--- src/rtl/flash_pkg.sv ---
// Shared state encoding, SPI opcodes and helpers for the flash read controller.
package flash_pkg;

    typedef enum logic [2:0] {
        WAKE_CMD,
        WAKE_WAIT,
        IDLE,
        STREAM,
        DESEL,
        CMD,
        ADDR,
        DATA
    } state_e;

    localparam logic [7:0] OP_READ = 8'h03;
    localparam logic [7:0] OP_WAKE = 8'hAB;

    // idx 2 selects the most significant byte, which goes out first on the wire
    function automatic logic [7:0] addr_byte(input logic [23:0] a, input logic [1:0] idx);
        case (idx)
            2'd2:    addr_byte = a[23:16];
            2'd1:    addr_byte = a[15:8];
            default: addr_byte = a[7:0];
        endcase
    endfunction

endpackage

--- src/rtl/spi_byte_shift.sv ---
// Mode-0 SPI byte shifter: two clk cycles per bit (sck low, then sck high),
// MSB first, miso sampled at the end of the sck-high cycle.
module spi_byte_shift (
    input  logic       clk,
    input  logic       rst_n,
    input  logic       load_i,
    input  logic       start_i,
    input  logic [7:0] data_i,
    input  logic       miso_i,
    output logic       sck_o,
    output logic       mosi_o,
    output logic       done_o,
    output logic       active_o,
    output logic [7:0] rx_byte_o
);

    logic       active_q, active_d;
    logic       sck_q, sck_d;
    logic [2:0] cnt_q, cnt_d;
    logic [7:0] tx_q, tx_d;
    logic [6:0] rx_q, rx_d;

    always_comb begin
        active_d = active_q;
        sck_d    = sck_q;
        cnt_d    = cnt_q;
        tx_d     = tx_q;
        rx_d     = rx_q;
        if (active_q) begin
            if (!sck_q) begin
                sck_d = 1'b1;
            end else begin
                sck_d = 1'b0;
                rx_d  = {rx_q[5:0], miso_i};
                tx_d  = {tx_q[6:0], 1'b0};
                cnt_d = cnt_q - 3'd1;
                if (cnt_q == 3'd0) begin
                    active_d = 1'b0;
                end
            end
        end
        if (load_i) begin
            tx_d = data_i;
        end
        // a start in the done cycle chains the next byte with no gap
        if (start_i) begin
            active_d = 1'b1;
            sck_d    = 1'b0;
            cnt_d    = 3'd7;
        end
    end

    always_ff @(posedge clk or negedge rst_n) begin
        if (!rst_n) begin
            active_q <= 1'b0;
            sck_q    <= 1'b0;
            cnt_q    <= 3'd0;
            tx_q     <= 8'h00;
            rx_q     <= 7'h00;
        end else begin
            active_q <= active_d;
            sck_q    <= sck_d;
            cnt_q    <= cnt_d;
            tx_q     <= tx_d;
            rx_q     <= rx_d;
        end
    end

    assign sck_o     = sck_q;
    assign mosi_o    = tx_q[7];
    assign active_o  = active_q;
    assign done_o    = active_q & sck_q & (cnt_q == 3'd0);
    assign rx_byte_o = {rx_q, miso_i};

endmodule

--- src/rtl/flash_rd_ctrl.sv ---
// Byte-read front end for an SPI NOR flash: wakes the part after reset, then
// serves reads, keeping a sequential stream open while addresses run consecutively.
//
// state     | meaning
// WAKE_CMD  | shifting out the release-power-down opcode
// WAKE_WAIT | csn high while the flash wakes up
// IDLE      | csn high, no stream open, accepting requests
// STREAM    | csn low mid-read, accepting requests, idle timer running
// DESEL     | csn high for the minimum deselect time
// CMD       | shifting out the read opcode
// ADDR      | shifting out the 24-bit flash address
// DATA      | shifting in one data byte
module flash_rd_ctrl
    import flash_pkg::*;
#(
    parameter logic [23:0] BASE_ADDR    = 24'h100000,
    parameter int unsigned WAKE_WAIT    = 16,
    parameter int unsigned CSH_CYCLES   = 2,
    parameter int unsigned IDLE_TIMEOUT = 64
) (
    input  logic        clk,
    input  logic        rst_n,
    input  logic        req,
    input  logic [15:0] addr,
    output logic        busy,
    output logic        rdy,
    output logic [7:0]  rdata,
    output logic        flash_sck,
    output logic        flash_csn,
    output logic        flash_mosi,
    input  logic        flash_miso,
    output logic        flash_wp_n,
    output logic        flash_hold_n
);

    localparam logic [15:0] WAKE_LOAD = 16'(WAKE_WAIT - 1);
    localparam logic [15:0] CSH_LOAD  = 16'(CSH_CYCLES - 1);
    localparam logic [15:0] IDLE_LOAD = 16'(IDLE_TIMEOUT - 1);

    state_e      state_q, state_d;
    logic [15:0] tmr_q, tmr_d;
    logic [1:0]  byte_cnt_q, byte_cnt_d;
    logic [15:0] addr_q, addr_d;
    logic [16:0] next_addr_q, next_addr_d;
    logic        fresh_q, fresh_d;
    logic        csn_q, csn_d;
    logic        rdy_q, rdy_d;
    logic [7:0]  rdata_q, rdata_d;

    logic        sh_load, sh_start, sh_done, sh_active;
    logic [7:0]  sh_data, sh_rx;
    logic [23:0] flash_addr;

    assign flash_addr = BASE_ADDR + {8'h00, addr_q};

    always_comb begin
        state_d     = state_q;
        tmr_d       = tmr_q;
        byte_cnt_d  = byte_cnt_q;
        addr_d      = addr_q;
        next_addr_d = next_addr_q;
        fresh_d     = fresh_q;
        csn_d       = csn_q;
        rdy_d       = 1'b0;
        rdata_d     = rdata_q;
        sh_load     = 1'b0;
        sh_start    = 1'b0;
        sh_data     = 8'h00;
        case (state_q)
            WAKE_CMD: begin
                if (!sh_active) begin
                    sh_load  = 1'b1;
                    sh_start = 1'b1;
                    sh_data  = OP_WAKE;
                    csn_d    = 1'b0;
                end else if (sh_done) begin
                    csn_d   = 1'b1;
                    tmr_d   = WAKE_LOAD;
                    state_d = flash_pkg::WAKE_WAIT;
                end
            end
            flash_pkg::WAKE_WAIT: begin
                if (tmr_q == 16'd0) state_d = IDLE;
                else                tmr_d = tmr_q - 16'd1;
            end
            IDLE: begin
                if (req) begin
                    addr_d   = addr;
                    sh_load  = 1'b1;
                    sh_start = 1'b1;
                    sh_data  = OP_READ;
                    csn_d    = 1'b0;
                    state_d  = CMD;
                end
            end
            STREAM: begin
                // the rdy cycle is busy, so it neither samples req nor counts as idle
                if (!rdy_q) begin
                    if (req) begin
                        addr_d = addr;
                        if ({1'b0, addr} == next_addr_q) begin
                            sh_load  = 1'b1;
                            sh_start = 1'b1;
                            state_d  = DATA;
                        end else begin
                            csn_d   = 1'b1;
                            fresh_d = 1'b1;
                            tmr_d   = CSH_LOAD;
                            state_d = DESEL;
                        end
                    end else if (tmr_q == 16'd0) begin
                        csn_d   = 1'b1;
                        fresh_d = 1'b0;
                        tmr_d   = CSH_LOAD;
                        state_d = DESEL;
                    end else begin
                        tmr_d = tmr_q - 16'd1;
                    end
                end
            end
            DESEL: begin
                if (tmr_q != 16'd0) begin
                    tmr_d = tmr_q - 16'd1;
                end else if (fresh_q) begin
                    sh_load  = 1'b1;
                    sh_start = 1'b1;
                    sh_data  = OP_READ;
                    csn_d    = 1'b0;
                    state_d  = CMD;
                end else begin
                    state_d = IDLE;
                end
            end
            CMD: begin
                if (sh_done) begin
                    sh_load    = 1'b1;
                    sh_start   = 1'b1;
                    sh_data    = addr_byte(flash_addr, 2'd2);
                    byte_cnt_d = 2'd2;
                    state_d    = ADDR;
                end
            end
            ADDR: begin
                if (sh_done) begin
                    sh_load  = 1'b1;
                    sh_start = 1'b1;
                    if (byte_cnt_q == 2'd0) begin
                        state_d = DATA;
                    end else begin
                        sh_data    = addr_byte(flash_addr, byte_cnt_q - 2'd1);
                        byte_cnt_d = byte_cnt_q - 2'd1;
                    end
                end
            end
            DATA: begin
                if (sh_done) begin
                    rdy_d       = 1'b1;
                    rdata_d     = sh_rx;
                    next_addr_d = {1'b0, addr_q} + 17'd1;
                    tmr_d       = IDLE_LOAD;
                    state_d     = STREAM;
                end
            end
            default: state_d = WAKE_CMD;
        endcase
    end

    always_ff @(posedge clk or negedge rst_n) begin
        if (!rst_n) begin
            state_q     <= WAKE_CMD;
            tmr_q       <= 16'd0;
            byte_cnt_q  <= 2'd0;
            addr_q      <= 16'h0000;
            next_addr_q <= 17'h00000;
            fresh_q     <= 1'b0;
            csn_q       <= 1'b1;
            rdy_q       <= 1'b0;
            rdata_q     <= 8'h00;
        end else begin
            state_q     <= state_d;
            tmr_q       <= tmr_d;
            byte_cnt_q  <= byte_cnt_d;
            addr_q      <= addr_d;
            next_addr_q <= next_addr_d;
            fresh_q     <= fresh_d;
            csn_q       <= csn_d;
            rdy_q       <= rdy_d;
            rdata_q     <= rdata_d;
        end
    end

    spi_byte_shift u_shift (
        .clk       (clk),
        .rst_n     (rst_n),
        .load_i    (sh_load),
        .start_i   (sh_start),
        .data_i    (sh_data),
        .miso_i    (flash_miso),
        .sck_o     (flash_sck),
        .mosi_o    (flash_mosi),
        .done_o    (sh_done),
        .active_o  (sh_active),
        .rx_byte_o (sh_rx)
    );

    assign busy         = rdy_q | ~((state_q == IDLE) | (state_q == STREAM));
    assign rdy          = rdy_q;
    assign rdata        = rdata_q;
    assign flash_csn    = csn_q;
    assign flash_wp_n   = 1'b1;
    assign flash_hold_n = 1'b1;

endmodule

--- config.mk ---
export PLATFORM = ihp-sg13g2
export DESIGN_NAME = flash_rd_ctrl
export DESIGN_NICKNAME = d
export VERILOG_FILES = /design/src/rtl/flash_pkg.sv /design/src/rtl/spi_byte_shift.sv /design/src/rtl/flash_rd_ctrl.sv
export SDC_FILE = /design/constraint.sdc
export NUM_CORES = 1
export LEC_CHECK = 0
export BUFFER_PORTS_ARGS = -buffer_cell sg13g2_buf_2
export CAP_MARGIN = 5
export CORE_UTILIZATION = 60
export DETAILED_ROUTE_END_ITERATION = 8
export GPL_TIMING_DRIVEN = 1
export PLACE_DENSITY = 0.88
export SYNTH_ARGS = -nofsm -noshare
export SYNTH_HDL_FRONTEND = slang
export SYNTH_SLANG_ARGS = --single-unit
--- constraint.sdc ---
create_clock -name clk -period 1.95 [get_ports clk]
set_clock_uncertainty 0.15 [all_clocks]
set_input_delay 0.39 -clock clk [delete_from_list [all_inputs] [get_ports clk]]
set_output_delay 0.39 -clock clk [all_outputs]
set_load 0.02 [all_outputs]
==> results_dict.tcl, run 1 <==
set metrics [dict create \
    outcome "finished, violations left" \
    violations "fanout limit" \
    drtIter0Drc 327 \
    drive_gt1_frac 0.121 \
    die_area_um2 24100 \
    design_area_um2 9400 \
    fp.dieH_um 155 \
    syn_inst 513 \
    grt_pass1_vias 4004 \
    grt-busiest-layer "Metal2" \
    rsz0062_at_grt "false" \
    postLayoutCoreUtil 0.669 \
    drv_slew 0 \
    vdd_ir_drop_max_uv 8050 \
    synth_top_area_share 0.480 \
    grt_start_max_net_pins 17 \
    clock-root-buffer "buf_4" \
    cts_setup_buffers 0 \
    cp.arrival_ns 1.85 \
    overflow 0 \
    fill_cells 642 \
    dp_hpwl_um 11700 \
    cp_num_buf_inv 1 \
    path_cells "nor4_2 > and4_1 > a21oi_2 > buf_1 > o21ai_1 > nand3_1 > a21o_1" \
    gr-usage-metal4 0.00189 \
    cts_buffer_depth 2 \
    period_needed_ns 1.78 \
    use_metal2 0.232 \
    fin_setup_tns_ns 0 \
    synthTopCellsByArea "dfrbpq_1, mux2_1, o21ai_1" \
    critical_path_required_ns 2.02 \
    synth_warnings 1 \
    cp_slowest_cell "and4_1" \
    ios 35 \
    track_usage 0.0897 \
    rows 31 \
    cts_tree "done" \
    synth_compound_area_frac 0.135 \
    routed_wl_um 15500 \
    grt_pass1_wl_um 25300 \
    cp-start-kind "flop" \
    start_util 0.617 \
    timing.final.crit_share 0.912 \
    fmax_mhz 562 \
    antenna_found_initial 0 \
    postRouteAntennaNets 0 \
    placed_area_um2 8950 \
    yosys.area_share.simple 0.195 \
    final_hold_viol_count 0 \
    vias 4059 \
    path_clk_slew_ns 0.04 \
    io_buffer_count 32 \
    max_slew_margin 0.879 \
    use_metal3 0.136 \
    critPathKind "reg -> reg" \
    finalWeightedCongestion 0.492 \
    wl_per_cell_um 26.5 \
    cts-htree-levels 4 \
    synthMuxAreaShare 0.0711 \
    post_drt_via_cell_ratio 6.93 \
    whs_ns 0.0816 \
    max_cap_viol_count 0 \
    final_common_cell "dfrbpq_1" \
    cpLargestDelayFamily "simple AND/OR/NAND/NOR gates" \
    ys_ff_latch 85 \
    end_kind "flop" \
    hp-class "in -> reg" \
    most-common-layout-cells "dfrbpq_1, o21ai_1, nand2_1, buf_1, buf_2" \
    postCtsHoldBufs 0 \
    syn_to_final_growth_pct 8.34 \
    ys_types 38 \
    max_stage_delay_ns 0.28 \
    drv_fanout 1 \
    die_width_um 155 \
    syn_avg_cell_area_um2 16.9 \
    rrSetupSlack_ns 0.17 \
    worst_pin_slew_ns 0.304 \
    path_max_fanout 8 \
    num-nets-final 597 \
    yosysTopAreaCell "dfrbpq_1" \
    tap_cells 0 \
    clk_latency_ns 0.34 \
    cts_buffers 17 \
    p_leak_nw 352 \
    cts_resized 0 \
    coreArea_um2 14100 \
    clock_sinks 85 \
    ys_seq_area_frac 0.480 \
    drt-pass1-iter-count 5 \
    syn_area_um2 8680 \
    synthXorXnorAreaFrac 0.0535 \
    power_density_nw_per_um2 553 \
    synth_ff_type "dfrbpq_1" \
    synth_comb_area_leader "simple AND/OR/NAND/NOR gates" \
    setup_violations 0 \
    drc_errors 0 \
    antenna_cells 0 \
]
==> synthesized netlist by cell type, drive strengths merged (5+ instances only) <==
cell type and number:
o21ai 57, xnor2 7, nor4 11, mux2 34
a221oi 12, nor2 30, or2 8, a21oi 16
nand4 12, dfrbpq 85, inv 29, buf 37
nand2b 19, nand3 20, a21o 9, nor3 10
xor2 25, a22oi 20, nand2 45, or3 5
or4 5
==> worst paths after layout <==
| path | startpoint | cells past startpoint | end |
|---|---|---|---|
| hold reg to reg | tmr_q[15] | 2 | tmr_q[15] |
| setup / recovery | tmr_q[5] | 7 | tmr_q[1] |
| setup reg to reg | tmr_q[5] | 7 | tmr_q[1] |
| min in group asynchronous | rst_n | 2 | addr_q[4] |
| max in group asynchronous | rst_n | 3 | tmr_q[12] |
| hold / removal | addr[8] | 3 | addr_q[8] |
==> state kept, by name, summed over array words and instances (netlist names), 2 cells and up <==
register	flops
next_addr_q	17
addr_q	16
tmr_q	16
rdata	8
u_shift.tx_q	8
u_shift.rx_q	7
state_q	3
u_shift.cnt_q	3
byte_cnt_q	2
==> stage by stage <==
step	cells	setup slack, ns	power (W)
2_1_floorplan	514	0.275	0.00385
3_3_place_gp	558	0.137	0.00404
3_5_place_dp	558	0.0797	0.00410
4_1_cts	586	0.203	0.00520
5_1_grt	586	0.0843	0.00542
6_report	586	0.171	0.00520
==> metal layers <==
metal	vias up	wire length (um)	part of all wire
Metal1	2000	-	-
Metal2	1878	8030	0.52
Metal3	176	6670	0.43
Metal4	5	784	0.050
Metal5	-	40	0.0026
==> report_power, final <==
group          switching [W]  internal, W
registers           0.000240      0.00286
clock network       0.000463     0.000636
logic               0.000523     0.000482
==> final cells by class <==
class	instances	area [um2]	area share
tie cells	2	14.5	0.00154
inverters	29	161	0.0172
repair buffers	81	660	0.0702
clock buffers	17	392	0.0417
clock inverters	11	59.9	0.00637
multi-input cells	361	3950	0.420
flip-flops and latches	85	4160	0.443
==> tightest hold or removal path, stage by stage <==
cell and delay [ns]:
buf_2 0.07, nand2_1 0.04, o21ai_1 0.04
==> logic make-up (layout without fill, tap and decap cells) <==
group | Yosys count | in the layout
buffers and inverters | 66 | 138
and+or+nand+nor | 181 | 181
xor gates and xnor gates | 32 | 32
AOI/OAI and AO/OA | 114 | 114
other | 1 | 2
DFF | 85 | 85
muxes | 34 | 34
Note: power is estimated with default switching activity, not from simulation.
==> run 2, diff against run 1 <==
Settings changed: REMOVE_ABC_BUFFERS set to 1.
==> run 2 against run 1 <==
  * The flow still finishes with violations (fanout limit)
  * Flip-flop and latch count did not move
  * Design area is 0.41% higher
  * First-iteration DRC count rose by 28%
  * Critical path type is now reg -> out
==> results_dict.tcl, run 2 (synthesized netlist as in run 1, its figures left out) <==
set metrics [dict create \
    num-nets-final 598 \
    fp.dieH_um 155 \
    multi_input_area_um2 3950 \
    cp-start-kind "flop" \
    antenna_cells 0 \
    grt_start_max_net_pins 17 \
    final_common_cell "dfrbpq_1" \
    cts_resized 0 \
    start_util 0.617 \
    cts_setup_buffers 0 \
    setup_violations 0 \
    hp-class "in -> reg" \
    wl_per_cell_um 25.5 \
    setup_ws_ns 0.203 \
    final_hold_viol_count 0 \
    cts_tree "done" \
    tap_cells 0 \
    most-common-layout-cells "dfrbpq_1, o21ai_1, nand2_1, buf_1, inv_1" \
    io_buffer_count 32 \
    r2r-start "tmr_q[5]" \
    clk_latency_ns 0.34 \
    wl_metal3_um 6590 \
    worst_pin_slew_ns 0.293 \
    drv_fanout 1 \
    fin_setup_tns_ns 0 \
    postRouteAntennaNets 0 \
    r2r_end "state_q[1]" \
    rsz0062_at_grt "false" \
    seq_area_um2 4160 \
    drt-pass1-iter-count 5 \
    max_cap_viol_count 0 \
    power_density_nw_per_um2 550 \
    whs_endpoint "addr_q[8]" \
    clock_sinks 85 \
    grt_pass1_wl_um 24500 \
    dp_hpwl_um 11300 \
    drive_gt1_frac 0.118 \
    ios 35 \
    critical_path_required_ns 1.41 \
    outcome "finished, violations left" \
    path_max_fanout 8 \
    clock-root-buffer "buf_4" \
    track_usage 0.0875 \
    path_clk_slew_ns 0.03 \
    cts-htree-levels 4 \
    finalWeightedCongestion 0.489 \
    rows 31 \
    postLayoutCoreUtil 0.671 \
    violations "fanout limit" \
    largest_register "next_addr_q" \
    max_slew_margin 0.883 \
    largest_reg_flops 17 \
    post_drt_via_cell_ratio 6.92 \
    grt_pass1_vias 4009 \
    overflow 0 \
    cts_buffer_depth 2 \
    die_width_um 155 \
    whs_ns 0.0924 \
    drt-metal2-wl_um 7450 \
    finalPower_w 0.00519 \
    cp.arrival_ns 1.21 \
    coreArea_um2 14100 \
    drv_slew 0 \
    drc_errors 0 \
    postCtsHoldBufs 0 \
    cts_buffers 17 \
    period_needed_ns 1.75 \
    routed_wl_um 15000 \
    fmax_mhz 572 \
    metal4RoutedLength_um 903 \
    hold_path.startpoint "addr[8]" \
    rrSetupSlack_ns 0.23 \
    antenna_found_initial 0 \
    fill_cells 683 \
    drtIter0Drc 418 \
    vdd_ir_drop_max_uv 7410 \
    critPathKind "reg -> out" \
    whs_path_depth 3 \
    rr_worst_depth 6 \
    vias 4061 \
    place_ws_ns 0.0656 \
    timing.final.crit_share 0.896 \
    end_kind "output port" \
    syn_to_final_growth_pct 8.78 \
    die_area_um2 24100 \
    largest_registers "next_addr_q (17), addr_q (16), tmr_q (16)" \
    p_leak_nw 343 \
]
-- run 2: power by group --
part	switching [W]	total [W]	internal, W
Sequential	0.000223	0.00308	0.00286
Combinational	0.000527	0.00101	0.000483
Clock	0.000466	0.00110	0.000636
-- run 2: cell type report --
type,instances,share of cell area
flip-flops and latches,85,0.441
inverters,29,0.0171
clock buffers,17,0.0415
multi-input cells,361,0.419
repair buffers,82,0.0740
tie cells,2,0.00154
clock inverters,11,0.00634
-- run 2: worst max path at each step --
| stage | end | start | depth (start not counted) |
|---|---|---|---|
| 2_1_floorplan | rdata[0] | u_shift.sck_o | 4 |
| 3_3_place_gp | u_shift.tx_q[0] | addr[4] | 7 |
| 3_5_place_dp | u_shift.tx_q[0] | addr[4] | 7 |
| 4_1_cts | busy | state_q[1] | 5 |
| 5_1_grt | busy | state_q[1] | 5 |
| 6_report | busy | state_q[1] | 5 |
-- run 2: per-layer routing --
layer	vias to the layer above	track usage	part of all wire
Metal1	2007	-	-
Metal2	1862	0.225	0.50
Metal3	189	0.133	0.44
Metal4	3	0.00246	0.060
Metal5	-	0	0.00087
-- run 2: worst max-delay path, cell delays in order, from the launching register on --
cell      delay [ns]
dfrbpq_1        0.24
buf_1           0.19
inv_2           0.12
nor2_1          0.14
nand2b_1        0.09
buf_2           0.11
-- run 2: through the flow --
stage,std cells,cell area [um2]
floorplan,477,8290
global placement,559,8990
detailed placement,559,8990
CTS,587,9440
global route,587,9440
finish,587,9440
==> run 3, diff against run 2 <==
Settings changed: PLACE_DENSITY 0.88 to 0.87.
==> run 3 against run 2 <==
  * The run still ends with fanout limit unresolved
  * Design area hardly changed
  * Final cell count is 0.34% higher
  * Clock power hardly changed
  * Global-route usage is 0.40 points higher
  * Setup slack worse by 0.063 ns
  * Hold slack worse by 0.022 ns
  * Clock-buffer cell count stayed put
  * Non-clock buffer count is 2 higher
  * Highest routed layer is now Metal4
==> results_dict.tcl, run 3 (synthesized netlist as in run 1, its figures left out) <==
set metrics [dict create \
    outcome "finished, violations left" \
    violations "fanout limit" \
    power_density_nw_per_um2 551 \
    syn_to_final_growth_pct 8.86 \
    path_cells "nor4_2 > and4_1 > nand2_1 > a21oi_1 > buf_1 > a221oi_1 > a21o_1" \
    p_leak_nw 351 \
    drv_fanout 1 \
    worst_pin_slew_ns 0.310 \
    seq_power_share 0.594 \
    p_sw_frac 0.236 \
    cts_buffers 17 \
    final_common_cell "dfrbpq_1" \
    grt_pass1_vias 4109 \
    wl_metal3_um 6680 \
    postRouteAntennaNets 0 \
    timing.final.crit_share 0.928 \
    drt-pass1-iter-count 5 \
    drtIter0Drc 414 \
    critPathKind "reg -> reg" \
    clockPowerShare 0.211 \
    largest_reg_flops 17 \
    cts_buffer_depth 2 \
    finalWeightedCongestion 0.490 \
    largest_register "next_addr_q" \
    hp-class "in -> reg" \
    setup_ws_ns 0.140 \
    drive_gt1_frac 0.119 \
    rows 31 \
    antenna_found_initial 0 \
    die_width_um 155 \
    routed_wl_um 15800 \
    clk_latency_ns 0.34 \
    final_hold_viol_count 0 \
    fp.dieH_um 155 \
    tap_cells 0 \
    grt_start_max_net_pins 17 \
    max_slew_margin 0.877 \
    path_clk_slew_ns 0.04 \
    place_ws_ns 0.0613 \
    intPower_w 0.00397 \
    drv_slew 0 \
    fin_setup_tns_ns 0 \
    clock_sinks 85 \
    cpLargestDelayFamily "simple AND/OR/NAND/NOR gates" \
    combPwrFrac 0.194 \
    io_buffer_count 32 \
    max_stage_delay_ns 0.29 \
    wl_per_cell_um 26.9 \
    postCtsHoldBufs 0 \
    clock-root-buffer "buf_4" \
    metal4RoutedLength_um 867 \
    path_max_fanout 7 \
    cts_setup_buffers 0 \
    vias 4154 \
    cp_slowest_cell "and4_1" \
    largest_registers "next_addr_q (17), addr_q (16), tmr_q (16)" \
    grt_pass1_wl_um 25600 \
    cts_tree "done" \
    ios 35 \
    cts_resized 0 \
    die_area_um2 24100 \
    track_usage 0.0914 \
    vdd_ir_drop_max_uv 8060 \
    drc_errors 0 \
    cp-start-kind "flop" \
    setup_violations 0 \
    dp_hpwl_um 11600 \
    critical_path_required_ns 2.02 \
    fmax_mhz 552 \
    whs_ns 0.0709 \
    most-common-layout-cells "dfrbpq_1, o21ai_1, buf_1, nand2_1, inv_1" \
    overflow 0 \
    rsz0062_at_grt "false" \
    cp.arrival_ns 1.88 \
    post_drt_via_cell_ratio 7.05 \
    cts-htree-levels 4 \
    postLayoutCoreUtil 0.672 \
    drt-metal2-wl_um 8280 \
    cp_num_buf_inv 1 \
    fill_cells 643 \
    antenna_cells 0 \
    num-nets-final 600 \
    end_kind "flop" \
    p_sw_w 0.00123 \
    max_cap_viol_count 0 \
    period_needed_ns 1.81 \
    coreArea_um2 14100 \
    start_util 0.617 \
]
[run 3: cell count changes in the layout (fill, tap and decap cells not counted)]
cell   delta
buf_8     -1
buf_2     +1
buf_1     +1
buf_4     +1
[run 3: path summary, 6_finish.rpt]
path | to | cells past startpoint | start | slack, ns
worst max-delay path | tmr_q[3] | 7 | tmr_q[5] | 0.14
worst min-delay path | addr_q[8] | 3 | addr[8] | 0.07
worst max register to register | tmr_q[3] | 7 | tmr_q[5] | 0.14
worst min register to register | tmr_q[15] | 2 | tmr_q[15] | 0.12
max in group asynchronous | tmr_q[15] | 3 | rst_n | 1.01
min in group asynchronous | u_shift.tx_q[6] | 1 | rst_n | 0.11
[run 3: per-layer routing]
layer	track usage	vias to the layer above	share of wire
Metal1	-	2010	-
Metal2	0.240	1959	0.52
Metal3	0.136	185	0.42
Metal4	0.00208	0	0.055
Metal5	0	-	0
[run 3: worst reg2reg max path, delay by kind of cell, from the launching register on]
| family | cells | stage delay [ns] |
|---|---|---|
| buffers and inverters | 1 | 0.21 |
| AND/OR/NAND/NOR | 3 | 0.63 |
| flip-flops | 1 | 0.23 |
| AO/OA/AOI/OAI | 3 | 0.48 |
[run 3: area by class of cell]
cell class                 instances  area (um2)  area share
timing repair buffer              84         706      0.0747
inverter                          29         161      0.0171
tie                                2        14.5     0.00154
clock buffer                      17         392      0.0415
multi-input combinational        361        3950       0.418
clock inverter                    11        59.9     0.00634
sequential                        85        4160       0.441
[run 3: metrics by stage]
| step | power (W) | instances | cell area, um2 |
|---|---|---|---|
| after floorplan | 0.00377 | 477 | 8290 |
| after global placement | 0.00404 | 561 | 9000 |
| after detailed placement | 0.00409 | 561 | 9000 |
| after CTS | 0.00521 | 589 | 9450 |
| after global routing | 0.00543 | 589 | 9450 |
| final | 0.00520 | 589 | 9450 |
[run 3: power groups by stage]
stage                     Combinational (W)  Sequential, W  Clock (W)
after CTS                          0.000998        0.00309    0.00112
final                               0.00101        0.00309    0.00110
after detailed placement           0.000985        0.00311          0
after global placement             0.000946        0.00309          0
after floorplan                    0.000700        0.00307          0
after global routing                0.00111        0.00312    0.00120
